## src/rtl/saboteur_pkg.sv

```systemverilog
// saboteur_pkg: fault-mode encodings and injection counter width shared by the saboteur cells.
package saboteur_pkg;
  localparam logic [1:0] FM_SA0  = 2'b00;
  localparam logic [1:0] FM_SA1  = 2'b01;
  localparam logic [1:0] FM_FLIP = 2'b10;
  localparam logic [1:0] FM_HOLD = 2'b11;
  localparam int CNT_W = 16;
endpackage

```

## src/rtl/basic_saboteur.sv

```systemverilog
// basic_saboteur: single-bit fault cell with its own hold flop and fault-mode mux.
module basic_saboteur
  import saboteur_pkg::*;
(
  input  logic       i_clk,
  input  logic       i_rst,
  input  logic       i_sig,
  input  logic       i_en,
  input  logic [1:0] i_ctrl,
  output logic       o_sig
);
  logic hold_q, hold_d, frz;
  assign frz = i_en && (i_ctrl == FM_HOLD);
  always_comb begin
    hold_d = frz ? hold_q : i_sig;
    o_sig  = !i_en ? i_sig :
             i_ctrl == FM_SA0  ? 1'b0 :
             i_ctrl == FM_SA1  ? 1'b1 :
             i_ctrl == FM_FLIP ? ~i_sig : hold_q;
  end
  always_ff @(posedge i_clk)
    hold_q <= i_rst ? 1'b0 : hold_d;
endmodule

```

## src/rtl/super_saboteur.sv

```systemverilog
// super_saboteur: WIDTH-bit in-line fault injector; SABOTEUR_INJ_COUNT_EN adds an injection-cycle counter.
module super_saboteur
  import saboteur_pkg::*;
#(
  parameter int WIDTH = 1
) (
  input  logic             i_clk,
  input  logic             i_rst,
  input  logic [WIDTH-1:0] i_sig,
  input  logic             i_en_super_sabouter,
  input  logic [WIDTH-1:0] i_en_basic_sabouter,
  input  logic [1:0]       i_ctrl,
`ifdef SABOTEUR_INJ_COUNT_EN
  output logic [CNT_W-1:0] o_inj_cnt,
  output logic             o_inj_active,
`endif
  output logic [WIDTH-1:0] o_sig
);
  logic [WIDTH-1:0] en;
  assign en = {WIDTH{i_en_super_sabouter}} & i_en_basic_sabouter;
  for (genvar g = 0; g < WIDTH; g++) begin : g_bit
    basic_saboteur u_bit (
      .i_clk  (i_clk),
      .i_rst  (i_rst),
      .i_sig  (i_sig[g]),
      .i_en   (en[g]),
      .i_ctrl (i_ctrl),
      .o_sig  (o_sig[g])
    );
  end
`ifdef SABOTEUR_INJ_COUNT_EN
  logic [CNT_W-1:0] cnt_q, cnt_d;
  // saturates rather than wrapping so long campaigns never under-report
  always_comb
    cnt_d = (|en && !(&cnt_q)) ? cnt_q + 1'b1 : cnt_q;
  always_ff @(posedge i_clk)
    cnt_q <= i_rst ? '0 : cnt_d;
  assign o_inj_cnt    = cnt_q;
  assign o_inj_active = |en;
`endif
endmodule

```

## config.mk

```make
export PLATFORM = ihp-sg13g2
export DESIGN_NAME = super_saboteur
export DESIGN_NICKNAME = d
export VERILOG_FILES = /design/src/rtl/saboteur_pkg.sv /design/src/rtl/basic_saboteur.sv /design/src/rtl/super_saboteur.sv
export SDC_FILE = /design/constraint.sdc
export NUM_CORES = 1
export LEC_CHECK = 0
export ABC_AREA = 1
export BUFFER_PORTS_ARGS = -buffer_cell sg13g2_buf_1
export CAP_MARGIN = 5
export CORE_AREA = 18 18 81 84
export CTS_BUF_LIST = sg13g2_buf_8
export CTS_CLUSTER_DIAMETER = 60
export DETAILED_ROUTE_END_ITERATION = 16
export DIE_AREA = 0 0 99 102
export PLACE_DENSITY_LB_ADDON = 0.1
export SYNTH_ARGS = -nofsm -noshare
export SYNTH_HDL_FRONTEND = slang
export SYNTH_SLANG_ARGS = --single-unit
```

## constraint.sdc

```tcl
create_clock -name i_clk -period 0.8 [get_ports i_clk]
set_input_delay 0.16 -clock i_clk [delete_from_list [all_inputs] [get_ports i_clk]]
set_output_delay 0.16 -clock i_clk [all_outputs]
set_load 0.005 [all_outputs]
```

## ihp-sg13g2_excerpts/config.mk

```make
# Some lines of ihp-sg13g2/config.mk
# A value set with ?= is a default, which the design's own settings replace.
export DONT_USE_CELLS += \
sg13g2_lgcp_1 \
sg13g2_sighold \
sg13g2_slgcp_1 \
sg13g2_dfrbp_2
export CORE_MARGIN ?= 17.5
export PLACE_DENSITY ?= 0.65
export MIN_ROUTING_LAYER    ?= Metal2
export MAX_ROUTING_LAYER    ?= Metal5
```

## ihp-sg13g2_excerpts/tech.lef

```lef
# Some lines of ihp-sg13g2/lef/sg13g2_tech.lef
LAYER Metal1
  TYPE ROUTING ;
  DIRECTION HORIZONTAL ;
  PITCH 0.42 ;
  WIDTH 0.16 ;
END Metal1
LAYER Metal2
  TYPE ROUTING ;
  DIRECTION VERTICAL ;
  PITCH 0.48 ;
  WIDTH 0.20 ;
END Metal2
LAYER Metal3
  TYPE ROUTING ;
  DIRECTION HORIZONTAL ;
  PITCH 0.42 ;
  WIDTH 0.20 ;
END Metal3
LAYER Metal4
  TYPE ROUTING ;
  DIRECTION VERTICAL ;
  PITCH 0.48 ;
  WIDTH 0.20 ;
END Metal4
LAYER Metal5
  TYPE ROUTING ;
  DIRECTION HORIZONTAL ;
  PITCH 0.42 ;
  WIDTH 0.20 ;
END Metal5
# Some lines of ihp-sg13g2/lef/sg13g2_stdcell.lef
SITE CoreSite
  CLASS CORE ;
  SIZE 0.48 BY 3.78 ;
END CoreSite
```

## ihp-sg13g2_excerpts/setRC.tcl

```tcl
# Some lines of ihp-sg13g2/setRC.tcl
# kohm/um and pF/um, for estimates until the routed wires are extracted.
set_layer_rc -layer Metal2 -resistance 2.53519E-03 -capacitance 1.69121E-04
set_layer_rc -layer Metal3 -resistance 1.54329E-03 -capacitance 1.82832E-04
set_layer_rc -layer Metal4 -resistance 6.31424E-04 -capacitance 1.66454E-04
set_layer_rc -layer Metal5 -resistance 6.84051E-04 -capacitance 8.57431E-05
set_wire_rc -signal -resistance 2.07259E-03 -capacitance 1.73072E-04
set_wire_rc -clock -resistance 2.48603E-03 -capacitance 1.44812E-04
```

## ihp-sg13g2_excerpts/cells.lib

```liberty
/* Excerpt of the cell library that the flow read, with its values unchanged. It holds, for a
   selection of cell families, the type with the most total area after synthesis (run 1). It also
   covers part of the worst setup path after layout (run 1). Delay tables are given for some arcs of
   that path. Other cells, attributes and tables are omitted. */
/* ihp-sg13g2/lib/sg13g2_stdcell_typ_1p20V_25C.lib */
library (sg13g2_stdcell_typ_1p20V_25C) {
  delay_model : table_lookup;
  capacitive_load_unit (1,pf);
  leakage_power_unit : "1pW";
  time_unit : "1ns";
  voltage_unit : "1V";
  input_threshold_pct_fall : 50;
  input_threshold_pct_rise : 50;
  nom_temperature : 25;
  nom_voltage : 1.2;
  output_threshold_pct_fall : 50;
  output_threshold_pct_rise : 50;
  slew_lower_threshold_pct_fall : 20;
  slew_lower_threshold_pct_rise : 20;
  slew_upper_threshold_pct_fall : 80;
  slew_upper_threshold_pct_rise : 80;
  operating_conditions (sg13g2_stdcell_typ_1p20V_25C) {
    process : 1;
    temperature : 25;
    voltage : 1.2;
  }
  lu_table_template (TIMING_DELAY_7x7ds1) {
    variable_1 : input_net_transition;
    variable_2 : total_output_net_capacitance;
  }
  cell (sg13g2_dfrbpq_1) {
    area : 48.9888;
    cell_leakage_power : 510.516;
    pin (Q) {
      direction : "output";
      function : "IQ";
    }
    pin (CLK) {
      direction : "input";
      capacitance : 0.00276968;
      rise_capacitance : 0.00296935;
      fall_capacitance : 0.00253673;
    }
    pin (D) {
      direction : "input";
      capacitance : 0.00141962;
      rise_capacitance : 0.00140953;
      fall_capacitance : 0.00142972;
    }
    pin (RESET_B) {
      direction : "input";
      capacitance : 0.00508666;
      rise_capacitance : 0.00509659;
      fall_capacitance : 0.00507838;
    }
    ff (IQ,IQN) {
      clear : "RESET_B'";
      clocked_on : "CLK";
      next_state : "D";
    }
  }
  cell (sg13g2_nand2_1) {
    area : 7.2576;
    cell_leakage_power : 81.2456;
    pin (Y) {
      direction : "output";
      function : "!(A*B)";
      timing () {
        related_pin : "A";
        timing_sense : negative_unate;
        timing_type : combinational;
        cell_fall (TIMING_DELAY_7x7ds1) {
          index_1 ("0.0186, 0.0966, 0.174, 0.3294, 0.6408, 1.263, 2.5074");
          index_2 ("0.001, 0.0234, 0.039, 0.0648, 0.108, 0.18, 0.3");
          values ( \
            "0.0301493, 0.124142, 0.187883, 0.29313, 0.469409, 0.762919, 1.25192", \
            "0.0529312, 0.165599, 0.230177, 0.335584, 0.511926, 0.805905, 1.2946", \
            "0.0657727, 0.201198, 0.27019, 0.377409, 0.55381, 0.84744, 1.33675", \
            "0.083334, 0.257155, 0.338092, 0.455491, 0.636576, 0.930417, 1.41947", \
            "0.108238, 0.339725, 0.442995, 0.58445, 0.789091, 1.09727, 1.58804", \
            "0.142924, 0.458353, 0.594399, 0.778627, 1.03151, 1.38982, 1.91688", \
            "0.191579, 0.617376, 0.80621, 1.05328, 1.38733, 1.84044, 2.47157" \
          );
        }
      }
    }
    pin (A) {
      direction : "input";
      capacitance : 0.00288593;
      rise_capacitance : 0.00292764;
      fall_capacitance : 0.00284422;
    }
    pin (B) {
      direction : "input";
      capacitance : 0.00297812;
      rise_capacitance : 0.00309603;
      fall_capacitance : 0.0028602;
    }
  }
  cell (sg13g2_nor2_1) {
    area : 7.2576;
    cell_leakage_power : 82.9235;
    pin (Y) {
      direction : "output";
      function : "!(A+B)";
    }
    pin (A) {
      direction : "input";
      capacitance : 0.00304068;
      rise_capacitance : 0.00301218;
      fall_capacitance : 0.00306918;
    }
    pin (B) {
      direction : "input";
      capacitance : 0.00291906;
      rise_capacitance : 0.00299277;
      fall_capacitance : 0.00284534;
    }
  }
  cell (sg13g2_nor2b_2) {
    area : 12.7008;
    pin (Y) {
      direction : "output";
      function : "!(A+!B_N)";
      timing () {
        related_pin : "A";
        timing_sense : negative_unate;
        timing_type : combinational;
        cell_rise (TIMING_DELAY_7x7ds1) {
          index_1 ("0.0186, 0.0966, 0.174, 0.3294, 0.6408, 1.263, 2.5074");
          index_2 ("0.001, 0.0468, 0.078, 0.1296, 0.216, 0.36, 0.6");
          values ( \
            "0.0307219, 0.166918, 0.257092, 0.405377, 0.653767, 1.06762, 1.75655", \
            "0.0513053, 0.202243, 0.292557, 0.441398, 0.690123, 1.10406, 1.79484", \
            "0.0617032, 0.235822, 0.327424, 0.476224, 0.724669, 1.13937, 1.82792", \
            "0.0761514, 0.293664, 0.394833, 0.548381, 0.797729, 1.21153, 1.90119", \
            "0.0947806, 0.380969, 0.505954, 0.681406, 0.944173, 1.36145, 2.05083", \
            "0.118572, 0.500238, 0.662401, 0.883606, 1.19224, 1.64553, 2.34493", \
            "0.148311, 0.654464, 0.874507, 1.16672, 1.56439, 2.11179, 2.89584" \
          );
        }
      }
    }
    pin (A) {
      direction : "input";
      capacitance : 0.00567165;
      rise_capacitance : 0.00582798;
      fall_capacitance : 0.00551533;
    }
    pin (B_N) {
      direction : "input";
      capacitance : 0.00268047;
      rise_capacitance : 0.00272502;
      fall_capacitance : 0.00263592;
    }
  }
}
```

# Word level (Yosys, flattened, before mapping)
# Index checks and enable logic that the tools add are counted.
[op_classes]
n_eq_ne = 3
n_mux = 4
bitwise = 2
n_reduce_logical = 2
[ops]
columns = ["operator", "n"]
rows = [
  ["$eq 2x2->1 const B", 2],
  ["$mux 1", 4],
  ["$eq 2x1->1 const B", 1],
  ["$logic_not 2->1", 1],
  ["$and 1x1->1", 1],
  ["$logic_and 1x1->1", 1],
  ["$not 1->1", 1],
]
[totals]
reg_bits = 1
out_inout_bits = 1

# Depth between registers and ports, before layout
# Gate-level depths: netlist (run 1).
[depth]
ltp_word = 5
mapped_depth = 5
mapped_depth_nobuf = 5

# Modules after synthesis
# Synthesis (run 1) repeated with hierarchy kept, for this count alone.
[unflattened]
hier_cells = 20
area_unflattened_um2 = 208.7
[modules_own_cells]
columns = ["mod", "n_inst", "cells_each", "area_each_um2", "seq_area_each_um2"]
rows = [
  ["basic_saboteur", 1, 18, 190.5, 49.0],
  ["super_saboteur", 1, 2, 18.1, 0.0],
]

# Worst setup path before layout (run 1)
# OpenSTA, ideal clock, no wires.
[synth_path]
kind = "reg-to-output"
start = "register g_bit[0].u_bit.hold_q"
end = "output o_sig"
t_arrival_ns = 0.393
required_ns = 0.640
slack_ns = 0.247
path_stages_with_launch = 6
cell_sequence = "dfrbpq_1 -> inv_2 -> nor2b_2 -> nor2_1 -> nand2_1 -> nand2_1"
[synth_via]
elab_chain_cells = 4
[synth_rtl]
columns = ["element", "line_no", "rtl"]
rows = [
  ["start: declaration", "basic_saboteur.sv:12", "logic hold_q, hold_d, frz;"],
  ["start signal: assignment", "basic_saboteur.sv:22", "hold_q <= i_rst ? 1'b0 : hold_d;"],
  ["$mux 1", "basic_saboteur.sv:19", "i_ctrl == FM_FLIP ? ~i_sig : hold_q;"],
  ["$mux 1", "basic_saboteur.sv:18", "i_ctrl == FM_SA1 ? 1'b1 :"],
  ["$mux 1", "basic_saboteur.sv:17", "i_ctrl == FM_SA0 ? 1'b0 :"],
  ["$mux 1", "basic_saboteur.sv:16", "o_sig = !i_en ? i_sig :"],
  ["end: declaration", "super_saboteur.sv:17", "output logic [WIDTH-1:0] o_sig"],
]
# Every way passes these cells.

# Worst setup path after layout (run 1)
[layout_path]
start = "input i_ctrl[1]"
end = "output o_sig"
[layout_via]
elab_chain_cells = 5
[layout_rtl]
columns = ["element", "line_no", "rtl"]
rows = [
  ["start: declaration", "super_saboteur.sv:12", "input logic [1:0] i_ctrl,"],
  ["$eq 2x2->1", "basic_saboteur.sv:19", ""],
  ["$mux 1", "basic_saboteur.sv:19", ""],
  ["$mux 1", "basic_saboteur.sv:18", ""],
  ["$mux 1 *", "basic_saboteur.sv:17", ""],
  ["$mux 1 *", "basic_saboteur.sv:16", ""],
]
# Every way passes the cells marked *; elsewhere a longest branch is shown, timed or not.

# Use of the excerpt's cells after synthesis (run 1)
[synth_cells_by_type]
columns = ["cell", "n", "area_um2"]
rows = [
  ["dfrbpq_1", 1, 49.0],
  ["nand2_1", 5, 36.3],
  ["nor2_1", 2, 14.5],
  ["nor2b_2", 1, 12.7],
  ["other types (7)", 10, 85.3],
  ["total", 19, 197.8],
]

# Worst setup path after layout (run 1), arc by arc
# Loads are pin plus wire capacitance. Wire resistance can move a delay away from a plain table lookup.
[layout_path_start]
kind = "input-to-output"
port_arrival_ns = 0.1600
[layout_arcs]
columns = ["cell", "pins", "edges", "wire_delay_in_ns", "input_transition_ns", "output_load_pF", "arc_delay_ns", "out_arrival_ns"]
rows = [
  ["buf_1", "A to X", "rise to rise", 0.0000, 0.0001, 0.0118, 0.0733, 0.2333],
  ["nand2_2", "A to Y", "rise to fall", 0.0001, 0.0557, 0.0100, 0.0595, 0.2930],
  ["nor2b_2", "A to Y", "fall to rise", 0.0001, 0.0465, 0.0080, 0.0595, 0.3526],
  ["nor2_1", "B to Y", "rise to fall", 0.0001, 0.0536, 0.0035, 0.0385, 0.3912],
  ["nand2_1", "A to Y", "fall to rise", 0.0000, 0.0257, 0.0038, 0.0330, 0.4243],
  ["nand2_1", "A to Y", "rise to fall", 0.0000, 0.0319, 0.0033, 0.0440, 0.4684],
  ["buf_1", "A to X", "fall to fall", 0.0000, 0.0329, 0.0098, 0.0805, 0.5489],
]
[layout_path_end]
t_arrival_ns = 0.5491
required_ns = 0.6400
slack_ns = 0.0909

==> qor.txt, run 1 <==
R2R depth: 5
Critical Path RT: 0.64 ns
Starting Density: 4.93%
post-layout min period: 0.709 ns
Sequential Power Share: 68.1%
FF-to-FF setup slack: 0.27 ns
GRT Util Overall: 0.720%
Critical-path top delay cell: buf_1
flip-flop count of the largest register after layout: 1
fmax: 1410 MHz
tap cells: 0
Core ar.: 4010 um^2
max-cap check violation count: 0
net switching power: 0.0000173 W
dominant cell type by area after synthesis: dfrbpq_1
Net Sw Frac: 16.4%
Commonest cells post-synth: 5 x nand2_1, 2 x inv_1, 2 x nand2_2, 2 x nand2b_1, 2 x nor2_1
Slew @ Worst Pin: 0.0759 ns
number of port buffers: 7
vias post-DR: 122
worst r2r dst: g_bit[0].u_bit.hold_q
slowest stage delay, CP: 0.08 ns
CP Launch Type: primary input
highest-power group: registers
Most flops, register: g_bit.u_bit.hold_q
Reg-to-Reg Start: g_bit[0].u_bit.hold_q
post-synth top area share: 24.8%
end point of the critical path: o_sig
worst min path class: primary input to flop
Tcrit/Tclk final: 88.6%
hold depth: 4
hpwl dp: 450 um
Inserted Diodes: 0
Cell Int Power: 0.0000881 W
Slew Limit Headroom: 97.0%
Max Slew Vio Count: 0
setup TNS: 0 ns
register area: 49.0 um^2
DR WL/cell: 17.9 um
Leak: 232 nW
crit path kind: primary input to primary output
largest net degree at the start of global routing: 4
Worst setup startpoint: i_ctrl[1]
Post-CTS Resized: 0
status: finished, final reports clean
peak supply drop: 0.00202 V
synthesized area: 198 um^2
Comb pwr share: 31.7%
Die W: 99 um
library cells used by synthesis: 11
share of cells above drive strength 1: 17.9%
post-synthesis sequential area ratio: 24.8%
vias per cell: 4.36
syn_area_per_cell: 10.4 um^2
Final Core Density: 6.56%
Skew-Pair Late Insertion Delay: 0 ns
max-fanout violation count: 0
FILL cells: 319
clock-pin slew on the worst setup and hold paths: 0 ns
Flop+latch power: 0.0000719 W
CP Max Fanout: 2
vias in the first global route: 152
count leader, synth: nand2_1
drt total wl: 502 um
RSZ-0062 raised after global routing: no
Final Skew: 0 ns
Die Ht: 102 um
final hold vios: 0
RePlAce Congestion: 0.460
worst path cell trace: buf_1 -> nand2_2 -> nor2b_2 -> nor2_1 -> nand2_1 -> nand2_1 -> buf_1
remaining global-route overflow: 0
Synth area leaders: dfrbpq_1 25%, nand2_1 18%, nand2_2 11%, nand2b_1 9.2%, nor2_1 7.3%
post-synthesis register bit count: 1
Synth Flop Type: dfrbpq_1
Regs by FF count: g_bit.u_bit.hold_q: 1 flops
area grow syn2layout: 33.0%
post-synthesis cell count: 19
Die ar.: 10100 um^2
# DRC: 0
DRT Pass-1 Iters: 2
area of the multi-input gates: 112 um^2
Logic power comb: 0.0000335 W
Setup Viol. Count Final: 0
Yosys warning count: 1
initial DRC count: 8
CTS Hold Bufs: 0
Final #Nets: 37
Critical Path Sink Type: primary output
antenna-violating nets left: 0
initial antenna violation count: 0
Rows: 17
I/O pins: 8
syn nets: 26
first-pass GRT wire length: 849 um
total power: 0.000106 W
pwr/cell area: 402 nW/um^2
WP data arrival: 0.55 ns
-- routing by layer --
| metal | routed length [um] | track usage [%] |
|---|---|---|
| Metal2 | 120 | 1.03 |
| Metal3 | 382 | 1.75 |
| Metal5 | 0 | 0 |
| Metal4 | 0 | 0 |
-- worst max-delay path: cells and delay by family --
| family | cells | cell delay (ns) |
|---|---|---|
| and+or+nand+nor | 5 | 0.23 |
| buffers and inverters | 2 | 0.15 |
-- worst min path at each step --
| stage | start | endpoint |
|---|---|---|
| 6_report | i_rst | g_bit[0].u_bit.hold_q |
| 5_1_grt | i_rst | g_bit[0].u_bit.hold_q |
| 4_1_cts | i_rst | g_bit[0].u_bit.hold_q |
| 3_5_place_dp | i_rst | g_bit[0].u_bit.hold_q |
| 3_3_place_gp | i_rst | g_bit[0].u_bit.hold_q |
| 2_1_floorplan | i_sig | g_bit[0].u_bit.hold_q |
-- logic make-up after synthesis --
| logic type | after synthesis | share of synthesized area [%] |
|---|---|---|
| AND/OR/NAND/NOR | 12 | 52.3 |
| other | 1 | 3.67 |
| flip-flops | 1 | 24.8 |
| buffers and inverters | 4 | 14.7 |
| AO/OA/AOI/OAI | 1 | 4.59 |
-- metrics by stage --
step           setup slack, ns  hold slack [ns]  std cells  instance area (um^2)
5_1_grt                 0.0131            0.383         28                   263
2_1_floorplan            0.247            0.258         19                   198
3_3_place_gp            0.0600            0.341         26                   249
6_report                0.0909            0.339         28                   263
3_5_place_dp            0.0810            0.339         26                   249
4_1_cts                 0.0798            0.339         26                   249
-- what timing repair did --
item / in CTS / in global routing
endpoints found under the setup margin: 0 / 1
setup buffers: 0 / 2
hold endpoints to repair: 0 / 0
-- cell type report --
type,count,area share (%)
sequential,1,18.6
multi-input combinational,13,42.8
timing repair buffer,9,24.8
inverter,4,11.0
tie,1,2.76
-- power by group through the flow --
stage / combinational (W) / clock, W / sequential, W
2_1_floorplan: 0.0000178 / 0 / 0.0000719
4_1_cts: 0.0000317 / 0 / 0.0000720
3_5_place_dp: 0.0000315 / 0 / 0.0000720
5_1_grt: 0.0000397 / 0 / 0.0000722
3_3_place_gp: 0.0000326 / 0 / 0.0000720
-- cells in the final DEF (no fill, tap or decap), types with 2 or more instances in the layout --
cell / count
buf_1: 9
inv_1: 2
nand2_1: 5
nand2_2: 2
nand2b_1: 2
nor2_1: 2
(Power assumes the default switching activity.)
==> run 2, diff against run 1 <==
ABC_AREA = unset   (was 1)
==> run 2 against run 1 <==
Fmax down 5.1%; first-iteration DRC count up 100%; clock skew unchanged; sequential power about the same.
==> qor.txt, run 2 <==
RePlAce Congestion: 0.470 (was 0.460)
routed wl Metal3: 430 um (was 382 um)
Die Ht: 102 um (unchanged)
post-layout min period: 0.747 ns (was 0.709 ns)
peak supply drop: 0.00758 V (was 0.00202 V)
Setup Viol. Count Final: 0 (unchanged)
Die ar.: 10100 um^2 (unchanged)
Die W: 99 um (unchanged)
CP Launch Type: primary input (unchanged)
Commonest cells post-synth: 2 x nand2_1, 2 x nand4_1 (was 5 x nand2_1, 2 x inv_1, 2 x nand2_2, 2 x nand2b_1, 2 x nor2_1)
flip-flop count of the largest register after layout: 1 (unchanged)
Slew @ Worst Pin: 0.106 ns (was 0.0759 ns)
worst min path class: primary input to flop (unchanged)
Worst setup startpoint: i_ctrl[1] (unchanged)
dominant cell type by area after synthesis: dfrbpq_1 (unchanged)
Yosys warning count: 1 (unchanged)
slowest stage delay, CP: 0.19 ns (was 0.08 ns)
GRT Util Overall: 0.741% (was 0.720%)
final hold vios: 0 (unchanged)
Final Core Density: 5.48% (was 6.56%)
DRT Pass-1 Iters: 2 (unchanged)
post-route Metal2 wirelength: 96 um (was 120 um)
setup TNS: 0 ns (unchanged)
net switching power: 0.0000138 W (was 0.0000173 W)
number of port buffers: 7 (unchanged)
first-pass GRT wire length: 849 um (unchanged)
Logic power comb: 0.0000281 W (was 0.0000335 W)
area grow syn2layout: 39.1% (was 33.0%)
Skew-Pair Late Insertion Delay: 0 ns (about the same)
post-synth top area share: 31.0% (was 24.8%)
Rows: 17 (unchanged)
Net Sw Frac: 13.8% (was 16.4%)
hold depth: 2 (was 4)
R2R depth: 2 (was 5)
top sig layer: Metal3 (unchanged)
post-synthesis cell count: 12 (was 19)
largest net degree at the start of global routing: 4 (unchanged)
crit path kind: primary input to primary output (unchanged)
Post-CTS Resized: 0 (unchanged)
DR WL/cell: 27.7 um (was 17.9 um)
Final #Nets: 28 (was 37)
highest-power group: registers (unchanged)
share of cells above drive strength 1: 26.3% (was 17.9%)
hold worst-path end: g_bit[0].u_bit.hold_q (unchanged)
fmax: 1340 MHz (was 1410 MHz)
Starting Density: 3.94% (was 4.93%)
hold path startpoint: i_rst (unchanged)
Synth area leaders: dfrbpq_1 31%, nand4_1 14%, mux2_1 11%, nand2_1 9.2%, or4_1 9.2% (was dfrbpq_1 25%, nand2_1 18%, nand2_2 11%, nand2b_1 9.2%, nor2_1 7.3%)
remaining global-route overflow: 0 (unchanged)
antenna-violating nets left: 0 (unchanged)
post-synthesis register bit count: 1 (unchanged)
Top Family by Delay on Critical Path: simple AND/OR/NAND/NOR gates (unchanged)
most frequent cells in the layout: 4 x buf_2, 3 x buf_1, 2 x nand4_1 (was 9 x buf_1, 5 x nand2_1)
syn_area_per_cell: 13.2 um^2 (was 10.4 um^2)
FILL cells: 317 (was 319)
CP Buf/Inv Count: 3 (was 2)
Regs by FF count: g_bit.u_bit.hold_q: 1 flops (unchanged)
status: finished, final reports clean (unchanged)
worst path cell trace: buf_2 -> inv_1 -> or4_1 -> nand3_1 -> buf_2 (was buf_1 -> nand2_2 -> nor2b_2 -> nor2_1 -> nand2_1 -> nand2_1 -> buf_1)
CP Max Fanout: 3 (was 2)
Comb pwr share: 28.1% (was 31.7%)
setup bufs post-CTS: 0 (unchanged)
clock-pin slew on the worst setup and hold paths: 0 ns (about the same)
worst r2r dst: g_bit[0].u_bit.hold_q (unchanged)
RSZ-0062 raised after global routing: no (unchanged)
synthesized area: 158 um^2 (was 198 um^2)
Leak: 236 nW (was 232 nW)
Sequential Power Share: 71.7% (was 68.1%)
vias in the first global route: 142 (was 152)
tap cells: 0 (unchanged)
syn nets: 19 (was 26)
Metal4 Wirelength: 0 um (unchanged)
vias per cell: 5.47 (was 4.36)
initial antenna violation count: 0 (unchanged)
max-cap check violation count: 0 (unchanged)
# DRC: 0 (unchanged)
max-fanout violation count: 0 (unchanged)
CTS Hold Bufs: 0 (unchanged)
Reg-to-Reg Start: g_bit[0].u_bit.hold_q (unchanged)
Critical Path RT: 0.64 ns (about the same)
Core ar.: 4010 um^2 (unchanged)
post-synthesis sequential area ratio: 31.0% (was 24.8%)
Flop+latch power: 0.0000718 W (was 0.0000719 W)
pwr/cell area: 456 nW/um^2 (was 402 nW/um^2)
Final Skew: 0 ns (unchanged)
most frequent CP cell: buf_2
Most flops, register: g_bit.u_bit.hold_q (unchanged)
Cell Int Power: 0.0000861 W (was 0.0000881 W)
Inserted Diodes: 0 (unchanged)
vias post-DR: 104 (was 122)
Critical-path top delay cell: or4_1 (was buf_1)
Critical Path Sink Type: primary output (unchanged)
Slew Limit Headroom: 95.8% (was 97.0%)
initial DRC count: 16 (was 8)
FF-to-FF setup slack: 0.33 ns (was 0.27 ns)
WP data arrival: 0.59 ns (was 0.55 ns)
Synth Flop Type: dfrbpq_1 (unchanged)
I/O pins: 8 (unchanged)
most common cell after layout, fill and taps aside: buf_2 (was buf_1)
Max Slew Vio Count: 0 (unchanged)
drt total wl: 526 um (was 502 um)
Tcrit/Tclk final: 93.4% (was 88.6%)
library cells used by synthesis: 10 (was 11)
[run 2: how the worst max path moves through the flow]
stage	endpoint	slack, ns	cells past startpoint
finish	o_sig	0.05	5
CTS	o_sig	0.03	5
global placement	o_sig	0.03	5
detailed placement	o_sig	0.03	5
global route	o_sig	0.02	5
floorplan	g_bit[0].u_bit.hold_q	0.18	3
[run 2: layout make-up]
cell class | count | area (um^2) | area share, %
multi-input combinational | 9 | 99.8 | 45.5
timing repair buffer | 7 | 58.1 | 26.4
sequential | 1 | 49.0 | 22.3
tie | 1 | 7.26 | 3.31
inverter | 1 | 5.44 | 2.48
[run 2: stage by stage]
stage | hold slack (ns) | std cells | power (W) | cell area (um^2) | worst slack, ns
finish | 0.279 | 19 | 0.000100 | 220 | 0.0529
floorplan | 0.213 | 12 | 0.0000819 | 158 | 0.183
detailed placement | 0.280 | 19 | 0.0000964 | 209 | 0.0259
CTS | 0.280 | 19 | 0.0000965 | 209 | 0.0259
global placement | 0.276 | 19 | 0.0000959 | 209 | 0.0306
global route | 0.298 | 19 | 0.000104 | 220 | 0.0158
[run 2: power groups by stage]
stage | sequential (W) | clock, W | combinational, W
floorplan | 0.0000716 | 0 | 0.0000103
global placement | 0.0000717 | 0 | 0.0000242
detailed placement | 0.0000719 | 0 | 0.0000245
CTS | 0.0000719 | 0 | 0.0000246
global route | 0.0000720 | 0 | 0.0000317
[run 2: routing by layer]
metal   global-route usage (%)  vias up
Metal4                       0        0
Metal2                   0.893       48
Metal5                       0        -
Metal1                       -       56
Metal3                    1.93        0
[run 2: logic make-up after synthesis]
| group | count (synthesis) | share of synthesized area, % |
|---|---|---|
| other | 1 | 4.60 |
| AND/OR/NAND/NOR | 8 | 49.4 |
| flip-flops | 1 | 31.0 |
| multiplexers | 1 | 11.5 |
| buffers and inverters | 1 | 3.45 |
